### src/rtl/snax_csr_rmw_translator.sv
// Translates SNAX accelerator CSR instructions into CSR req/rsp transactions; optional RMW for set/clear (SNAX_CSR_RMW_EN).
// Latency: 3 cycles accept->pvalid with zero-wait downstream, +2 for RMW, 1 for out-of-range errors.
// Backpressure: one transaction in flight; qready low until the core response handshake, all outputs held while stalled.

typedef struct packed {
    logic [31:0] data_op;
    logic [31:0] data_arga;
    logic [31:0] data_argb;
    logic [4:0]  id;
} snax_acc_req_t;

typedef struct packed {
    logic [31:0] data;
    logic [4:0]  id;
    logic        error;
} snax_acc_rsp_t;

module snax_csr_rmw_translator #(
    parameter int unsigned DataWidth     = 32,
    parameter int unsigned AddrWidth     = 32,
    parameter logic [31:0] CsrAddrOffset = 32'h3C0,
    parameter int unsigned NumCsr        = 16,
    parameter type         acc_req_t     = snax_acc_req_t,
    parameter type         acc_rsp_t     = snax_acc_rsp_t
) (
    input  logic                 clk_i,
    input  logic                 rst_ni,
    input  logic                 snax_qvalid_i,
    output logic                 snax_qready_o,
    input  acc_req_t             snax_req_i,
    output acc_rsp_t             snax_resp_o,
    output logic                 snax_pvalid_o,
    input  logic                 snax_pready_i,
    output logic [DataWidth-1:0] io_csr_req_bits_data_i,
    output logic [AddrWidth-1:0] io_csr_req_bits_addr_i,
    output logic                 io_csr_req_bits_write_i,
    output logic                 io_csr_req_valid_i,
    input  logic                 io_csr_req_ready_o,
    output logic                 io_csr_rsp_ready_i,
    input  logic                 io_csr_rsp_valid_o,
    input  logic [DataWidth-1:0] io_csr_rsp_bits_data_o
);
    localparam logic [6:0] OpcodeSystem = 7'b1110011;

    typedef enum logic [1:0] {IDLE, REQ, WAIT, RESP} state_e;
    typedef enum logic [1:0] {CLS_READ, CLS_WRITE, CLS_SET, CLS_CLEAR} op_class_e;

    state_e               state_q, state_d;
    op_class_e            cls_q, raw_cls, acc_cls;
    logic [AddrWidth-1:0] index_q;
    logic [DataWidth-1:0] operand_q, acc_operand, wdata, rsp_capture;
    logic [AddrWidth:0]   idx_diff;
    logic [31:0]          acc_op;
    logic                 in_range, req_write, rmw_first;
    acc_rsp_t             rsp_q;
    logic                 unused_op_bits;

    assign acc_op         = snax_req_i.data_op;
    assign acc_operand    = snax_req_i.data_arga[DataWidth-1:0];
    assign unused_op_bits = ^{acc_op[31:15], acc_op[11:7]};

    // Extra MSB of the subtraction is the borrow, i.e. data_argb below the CSR window.
    assign idx_diff = {1'b0, AddrWidth'(snax_req_i.data_argb)} - {1'b0, AddrWidth'(CsrAddrOffset)};
    assign in_range = !idx_diff[AddrWidth] && (idx_diff[AddrWidth-1:0] < AddrWidth'(NumCsr));

    always_comb begin
        raw_cls = CLS_WRITE;
        if (acc_op[6:0] == OpcodeSystem) begin
            case (acc_op[14:12])
                3'b010, 3'b110: raw_cls = CLS_SET;
                3'b011, 3'b111: raw_cls = CLS_CLEAR;
                default:        raw_cls = CLS_WRITE;
            endcase
        end
    end

`ifdef SNAX_CSR_RMW_EN
    logic                 phase_q;
    logic [DataWidth-1:0] old_q;
    logic                 is_rmw;

    // Set/clear with a zero mask cannot change the CSR, so it degenerates to a plain read.
    assign acc_cls = ((raw_cls == CLS_SET || raw_cls == CLS_CLEAR) && acc_operand == '0) ? CLS_READ : raw_cls;
    assign is_rmw      = (cls_q == CLS_SET) || (cls_q == CLS_CLEAR);
    assign rmw_first   = is_rmw && !phase_q;
    assign req_write   = (cls_q == CLS_WRITE) || (is_rmw && phase_q);
    assign rsp_capture = is_rmw ? old_q : io_csr_rsp_bits_data_o;

    always_comb begin
        case (cls_q)
            CLS_SET:   wdata = old_q | operand_q;
            CLS_CLEAR: wdata = old_q & ~operand_q;
            default:   wdata = operand_q;
        endcase
    end
`else
    assign acc_cls     = (raw_cls == CLS_SET || raw_cls == CLS_CLEAR) ? CLS_READ : raw_cls;
    assign rmw_first   = 1'b0;
    assign req_write   = (cls_q == CLS_WRITE);
    assign rsp_capture = io_csr_rsp_bits_data_o;
    assign wdata       = operand_q;
`endif

    always_comb begin
        state_d            = state_q;
        snax_qready_o      = 1'b0;
        snax_pvalid_o      = 1'b0;
        io_csr_req_valid_i = 1'b0;
        io_csr_rsp_ready_i = 1'b0;
        case (state_q)
            IDLE: begin
                snax_qready_o = 1'b1;
                if (snax_qvalid_i) state_d = in_range ? REQ : RESP;
            end
            REQ: begin
                io_csr_req_valid_i = 1'b1;
                if (io_csr_req_ready_o) state_d = WAIT;
            end
            WAIT: begin
                io_csr_rsp_ready_i = 1'b1;
                if (io_csr_rsp_valid_o) state_d = rmw_first ? REQ : RESP;
            end
            RESP: begin
                snax_pvalid_o = 1'b1;
                if (snax_pready_i) state_d = IDLE;
            end
            default: state_d = IDLE;
        endcase
    end

    assign io_csr_req_bits_addr_i  = index_q;
    assign io_csr_req_bits_data_i  = wdata;
    assign io_csr_req_bits_write_i = req_write;
    assign snax_resp_o             = rsp_q;

    always_ff @(posedge clk_i) begin
        if (!rst_ni) begin
            state_q   <= IDLE;
            cls_q     <= CLS_READ;
            index_q   <= '0;
            operand_q <= '0;
            rsp_q     <= '0;
`ifdef SNAX_CSR_RMW_EN
            phase_q   <= 1'b0;
            old_q     <= '0;
`endif
        end else begin
            state_q <= state_d;
            if (state_q == IDLE && snax_qvalid_i) begin
                cls_q       <= acc_cls;
                index_q     <= idx_diff[AddrWidth-1:0];
                operand_q   <= acc_operand;
                rsp_q       <= '0;
                rsp_q.id    <= snax_req_i.id;
                rsp_q.error <= !in_range;
`ifdef SNAX_CSR_RMW_EN
                phase_q     <= 1'b0;
`endif
            end
            if (state_q == WAIT && io_csr_rsp_valid_o && !rmw_first) begin
                rsp_q.data <= rsp_capture;
            end
`ifdef SNAX_CSR_RMW_EN
            if (state_q == WAIT && io_csr_rsp_valid_o && rmw_first) begin
                old_q   <= io_csr_rsp_bits_data_o;
                phase_q <= 1'b1;
            end
`endif
        end
    end
endmodule

### config.mk
export PLATFORM = asap7
export DESIGN_NAME = snax_csr_rmw_translator
export DESIGN_NICKNAME = d
export VERILOG_FILES = /design/src/rtl/snax_csr_rmw_translator.sv
export SDC_FILE = /design/constraint.sdc
export NUM_CORES = 1
export LEC_CHECK = 0
export BUFFER_PORTS_ARGS = -buffer_cell BUFx4_ASAP7_75t_R
export CORE_ASPECT_RATIO = 1.25
export CORE_MARGIN = 0.5
export CORE_UTILIZATION = 49
export CORNER = BC
export DETAILED_ROUTE_END_ITERATION = 10
export PLACE_DENSITY = 0.82
export REMOVE_ABC_BUFFERS = 1
export SLEW_MARGIN = 20
export SYNTH_ARGS = -nofsm -noshare
export SYNTH_HDL_FRONTEND = slang
export SYNTH_SLANG_ARGS = --single-unit
### constraint.sdc
# times in ps, capacitances in fF
create_clock -name clk_i -period 275 [get_ports clk_i]
set_input_delay 13.75 -clock clk_i [delete_from_list [all_inputs] [get_ports clk_i]]
set_output_delay 13.75 -clock clk_i [all_outputs]
set_load 1 [all_outputs]
==> qor.txt, run 1 <==
============================================================================
Outcome                                                         finished, final reports clean
Worst-case clock skew                                                3.57 ps
Latest clock arrival within the worst-skew pair                        49 ps
Antenna diode count                                                        0
CP max-delay cell                                               AOI21x1_ASAP7_75t_R
Setup repair after global routing missed its margin                       no
Hold buffer count at CTS                                                 126
Synthesis-to-layout area growth                                        50.5%
Worst hold slack                                                     1.58 ps
Die ar.                                                              165 µm²
P_sw                                                                  444 µW
Clock period minus final worst setup slack                            240 ps
Category of the worst setup path capture point                          flop
Gpl congestion                                                         0.544
Total setup buffers inserted after CTS                                     0
Leak                                                               0.0684 µW
Count of final max-slew check failures                                     0
Reg clk slew, reported paths                                           23 ps
Max-cap violations                                                         0
Crit path from                                                    state_q[0]
Part of the power in registers                                         43.0%
Detailed-route DRC error count                                             0
Maximum achievable frequency                                        4170 MHz
Endpoint of the most critical register-to-register path         snax_resp_o[19]
Number of instances resized during post-cts repair                         0
Number of fill cells in the layout                                       610
Antenna viol nets, final                                                   0
Final Setup Violations                                                     0
Top fanout value on the critical path                                     32
Post-Place Cells                                                         831
Post-route insts no fill                                                 974
Worst hold path class                                                 in2reg
Part of the total power dissipated in combinational logic              34.6%
Number of vias in the routed layout                                     6172
Iteration-0 DRC Markers                                                  162
Most common library cell in the layout ignoring fill and taps   BUFx4_ASAP7_75t_R
Flip-flop and latch count after synthesis                                105
Synth Area per Inst                                                0.127 µm²
Startpoint of the worst hold path                               snax_req_i[22]
Top metal layer carrying routed signals                                   M5
Root cell of the clock tree                                     BUFx4_ASAP7_75t_R
Count of boundary I/O pins                                               246
Final worst path period share                                          87.3%
Share of synthesized area occupied by flip-flops and latches           44.4%
Cells after Synth                                                        544
Leading cell types in the layout, fill and taps excluded        230 x BUFx4_ASAP7_75t_R, 128 x BUFx2_ASAP7_75t_R, 112 x INVx1_ASAP7_75t_R, 105 x DFFHQNx1_ASAP7_75t_R, 64 x OA211x2_ASAP7_75t_R
Proportion of layout cells with a drive suffix above 1                 63.1%
Peak VDD IR                                                          6.19 mV
Area of the mapped netlist                                          68.9 µm²
Switching power as a share of total power                              27.2%
Y dimension of the die                                               14.3 µm
Total length of routed M3 wires                                       905 µm
Final setup TNS                                                         0 ps
Net count, final                                                        1012
Core area                                                            136 µm²
Register-to-register setup slack                                       35 ps
Worst path arrival time                                               281 ps
Ordered list of cells on the worst path                         AND3x2 -> AOI21x1 -> AO32x1 -> AND2x2
First-pass iteration count of the detailed router                          2
Final hold viol count                                                      0
Post-synthesis cell type count                                            27
Nature of the critical path startpoint                                  flop
Standard-cell rows                                                        48
Routed length on M4                                                   157 µm
Required @ worst endpoint                                             316 ps
Buffer depth of the longest clock path                                     2
Average wire per standard cell                                       1.76 µm
Cell internal pwr                                                    1190 µW
H-tree depth                                                               3
Total global routing track utilization                                 12.7%
Critical path buffer and inverter count                                    0
Hold path endpoint                                              io_csr_req_bits_addr_i[17]
Clock tree sinks                                                         105
Initial core utilization                                               50.5%
Transition time at the pin with the least slew margin                 133 ps
Residual overflow from global routing                                      0
TritonCTS clock tree                                                   built
Hold path cells                                                            4
HPWL reported at the end of detailed placement                       1170 µm
Post-detailed-route via-to-cell ratio                                   6.34
M2 wire length                                                        562 µm
R2R Path Start                                                    state_q[0]
Worst Reg2Reg Path Length in Cells                                         4
Count of input and output buffers                                        221
Yosys synthesis warning count                                              1
Pin count of the biggest net entering global routing                      63
Relative slew slack                                                    58.3%
Number of buffers created by CTS                                           9
Cell class contributing the biggest share of worst-path delay   compound AO/OA/AOI/OAI gates
Die X                                                                11.6 µm
Vias in the first global route                                          6232
Sum of routed wire length over all layers                            1720 µm
Critical Setup Path Class                                            reg2reg
First-pass GRT wire length                                           2790 µm
Relative contribution of the clock network to total power              22.5%
Total power density per cell area                               15700 nW/µm²
Delay of the slowest critical-path stage                               72 ps
============================================================================
## sequential cells by signal, indices dropped and copies added, names as in the netlist
| signal | count |
|---|---|
| snax_resp_o | 38 |
| io_csr_req_bits_addr_i | 32 |
| state_q | 2 |
| cls_q | 1 |
| io_csr_req_bits_data_i | 32 |
## through the flow
| step | instance area [µm²] | worst slack, ps | util (%) | total power [µW] |
|---|---|---|---|---|
| after CTS | 104 | 39.9 | 75.9 | 1630 |
| after global routing | 104 | 25.0 | 76.0 | 1670 |
| after detailed placement | 92.2 | 39.4 | 67.6 | 1240 |
| final | 104 | 35.0 | 76.0 | 1630 |
| after global placement | 92.2 | 42.6 | 67.6 | 1240 |
| after floorplan | 65.9 | -85.3 | - | 1030 |
## cells in the mapped netlist (all sizes together)
| master | n | area (µm²) |
|---|---|---|
| AND2 | 35 | 3.06 |
| AND3 | 6 | 0.525 |
| AND4 | 2 | 0.219 |
| AO21 | 4 | 0.350 |
| AO32 | 32 | 3.73 |
| AOI21 | 2 | 0.233 |
| AOI211 | 5 | 0.875 |
| BUF | 39 | 2.99 |
| DFFHQN | 105 | 30.6 |
| INV | 112 | 4.90 |
| NAND2 | 13 | 1.14 |
| NOR2 | 5 | 0.437 |
| NOR3 | 1 | 0.160 |
| OA21 | 13 | 1.33 |
| OA211 | 64 | 7.46 |
| OAI21 | 6 | 0.700 |
| OR2 | 53 | 4.64 |
| OR3 | 16 | 1.41 |
| OR4 | 11 | 1.14 |
| OR5 | 6 | 0.700 |
| XNOR2 | 11 | 1.79 |
| XOR2 | 3 | 0.481 |
## power groups by stage
stage / combinational [µW] / sequential (µW) / clock, µW
finish: 564 / 701 / 366
global route: 585 / 704 / 383
CTS: 561 / 701 / 366
detailed placement: 519 / 724 / 0
global placement: 514 / 724 / 0
floorplan: 306 / 722 / 0
## final cells by class
class	count	area [µm²]	share of cell area (%)
clock buffer	13	1.66	1.60
clock inverter	3	0.539	0.520
inverter	112	4.90	4.72
multi-input combinational	288	30.4	29.3
sequential	105	30.6	29.5
tap	96	2.80	2.70
timing repair buffer	357	32.8	31.6
## tightest hold or removal path, delay by kind of cell
kind / cells / cell delay [ps]
compound gates: 2 / 13
buf+inv: 1 / 17
simple gates: 1 / 18
## per-layer routing
metal  global-route usage, %  vias up
M5                      4.74        0
M7                         0        -
M1                         -     2465
M4                      3.38      144
M2                      25.2     3125
M6                         0        0
M3                      27.9      438
## worst max-delay path by stage
stage,end,slack (ps),cells after the start
after floorplan,snax_resp_o[10],-85,4
after global placement,snax_resp_o[17],43,4
after detailed placement,snax_resp_o[17],39,4
after CTS,snax_resp_o[19],40,4
after global routing,snax_resp_o[19],25,4
final,snax_resp_o[19],35,4
## kinds of logic (layout without fill, tap and decap cells)
family	Yosys count	count (layout)	synth area share [%]
flops	105	105	44.4
simple gates	148	148	19.5
compound gates	126	126	21.3
buf+inv	151	485	11.4
xor+xnor	14	14	3.30
Note: power is estimated with default switching activity, not from simulation.
==> run 2, diff against run 1 <==
--- a/config.mk
+++ b/config.mk
@@ -12,7 +12,6 @@
 export CORNER = BC
 export DETAILED_ROUTE_END_ITERATION = 10
 export PLACE_DENSITY = 0.82
-export REMOVE_ABC_BUFFERS = 1
 export SLEW_MARGIN = 20
 export SYNTH_ARGS = -nofsm -noshare
 export SYNTH_HDL_FRONTEND = slang
==> run 2 against run 1 <==
Effect of this change: sequential share of layout area rose by 0.23 points; routed wire length is 2.5% higher; first-iteration DRC count down 37%; highest routed layer unchanged.
==> qor.txt, run 2 (synthesized netlist as in run 1, its figures left out) <==
============================================================================
Outcome                                                         finished, final reports clean
Count of input and output buffers                                        221
Count of final max-slew check failures                                     0
Final worst path period share                                          84.0%
Sum of routed wire length over all layers                            1760 µm
Total setup buffers inserted after CTS                                     0
Final setup TNS                                                         0 ps
Setup repair after global routing missed its margin                       no
Crit path from                                                    state_q[0]
Residual overflow from global routing                                      0
Worst hold path class                                                 in2reg
Capturing element of the worst setup path                       snax_resp_o[23]
Detailed-route DRC error count                                             0
Total power density per cell area                               15600 nW/µm²
Most common library cell in the layout ignoring fill and taps   BUFx4_ASAP7_75t_R
Reg clk slew, reported paths                                           22 ps
Number of buffers created by CTS                                           9
Net count after synthesis                                                683
Ordered list of cells on the worst path                         AND3x2 -> AOI21x1 -> AO32x1 -> AND2x2
Latest clock arrival within the worst-skew pair                        48 ps
Worst path arrival time                                               273 ps
Post-detailed-route via-to-cell ratio                                   6.29
Antenna diode count                                                        0
Vias in the first global route                                          6107
Worst hold slack                                                     1.96 ps
CP max-delay cell                                               AOI21x1_ASAP7_75t_R
R2R Path Start                                                    state_q[0]
TritonCTS clock tree                                                   built
Count of boundary I/O pins                                               246
Die ar.                                                              165 µm²
Average wire per standard cell                                       1.82 µm
Number of fill cells in the layout                                       621
Leading cell types in the layout, fill and taps excluded        230 x BUFx4_ASAP7_75t_R, 128 x BUFx2_ASAP7_75t_R, 112 x INVx1_ASAP7_75t_R, 105 x DFFHQNx1_ASAP7_75t_R, 64 x OA211x2_ASAP7_75t_R
Required @ worst endpoint                                             317 ps
Standard-cell rows                                                        48
Clock tree sinks                                                         105
Category of the worst setup path capture point                          flop
Final Setup Violations                                                     0
Pin count of the biggest net entering global routing                      74
Delay of the slowest critical-path stage                               69 ps
Crit path setup slack, layout                                        44.0 ps
Transition time at the pin with the least slew margin                 135 ps
Maximum achievable frequency                                        4330 MHz
Post-route insts no fill                                                 970
Worst Reg2Reg Path Length in Cells                                         4
Gpl congestion                                                         0.577
Number of flip-flops in the largest register                              38
Iteration-0 DRC Markers                                                  102
First-pass iteration count of the detailed router                          2
Hold buffer count at CTS                                                 116
Register-to-register setup slack                                       44 ps
Proportion of layout cells with a drive suffix above 1                 62.9%
Root cell of the clock tree                                     BUFx4_ASAP7_75t_R
Critical Setup Path Class                                            reg2reg
Initial core utilization                                               50.5%
Max-cap violations                                                         0
Number of instances resized during post-cts repair                         0
Relative slew slack                                                    57.7%
Y dimension of the die                                               14.3 µm
Leak                                                               0.0678 µW
Antenna viol nets, final                                                   0
First-pass GRT wire length                                           2820 µm
Post-Place Worst Slack                                               46.3 ps
Final hold viol count                                                      0
Number of vias in the routed layout                                     6106
H-tree depth                                                               3
Final Core Density                                                     75.4%
Core area                                                            136 µm²
Net count, final                                                        1008
Endpoint of the most critical register-to-register path         snax_resp_o[23]
Nature of the critical path startpoint                                  flop
HPWL reported at the end of detailed placement                       1160 µm
Buffer depth of the longest clock path                                     2
Synthesis-to-layout area growth                                        49.4%
Die X                                                                11.6 µm
Total global routing track utilization                                 12.9%
Peak VDD IR                                                          7.05 mV
Top fanout value on the critical path                                     32
Worst-case clock skew                                                2.36 ps
Post-Place Cells                                                         828
Clock period minus final worst setup slack                            231 ps
============================================================================
[run 2: cell types whose count changed in the layout (fill, tap and decap cells not counted), sizes merged]
cell     before  now
CKINVDC       1    0
BUF         370  367
[run 2: stage by stage]
stage | instance area, µm² | power [µW]
after CTS | 102 | 1600
after global routing | 103 | 1650
after floorplan | 68.9 | 1040
after global placement | 91.9 | 1230
final | 103 | 1610
after detailed placement | 91.9 | 1240
[run 2: report_power, final]
| part | switching (µW) | total (µW) | internal (µW) |
|---|---|---|---|
| sequential | 24.8 | 701 | 677 |
| clock | 194 | 346 | 152 |
| combinational | 212 | 559 | 346 |
| total | 431 | 1610 | 1170 |
[run 2: worst min-delay path by stage]
stage,cells past startpoint,slack [ps],endpoint,startpoint
2_1_floorplan,1,25,io_csr_req_bits_addr_i[0],snax_req_i[5]
3_3_place_gp,1,40,io_csr_req_bits_addr_i[14],io_csr_req_bits_addr_i[14]
3_5_place_dp,1,40,io_csr_req_bits_addr_i[17],io_csr_req_bits_addr_i[17]
4_1_cts,3,0.007,snax_resp_o[3],snax_req_i[2]
5_1_grt,3,0.2,io_csr_req_bits_addr_i[12],snax_req_i[17]
6_report,4,2,io_csr_req_bits_addr_i[13],snax_req_i[18]
[run 2: critical path: cells and delay by family, from the launching register on]
family | cells | cell delay, ps
simple gates | 2 | 53
compound gates | 2 | 106
flops | 1 | 57
[run 2: metal layers]
metal  GRT usage [%]  vias to the layer above  wire length [µm]
M7                 0                        -                 0
M6                 0                        0                 0
M5              4.50                        0                86
M4              4.83                      115               183
M3              27.3                      407               910
M2              25.9                     3127               581
M1                 -                     2457                 -
[run 2: cell type report]
| class | instances | area [µm²] | share of cell area (%) |
|---|---|---|---|
| inverters | 112 | 4.90 | 4.76 |
| repair buffers | 353 | 32.3 | 31.4 |
| well taps | 96 | 2.80 | 2.72 |
| flip-flops and latches | 105 | 30.6 | 29.8 |
| multi-input cells | 288 | 30.4 | 29.5 |
| clock buffers | 14 | 1.65 | 1.60 |
| clock inverters | 2 | 0.219 | 0.213 |
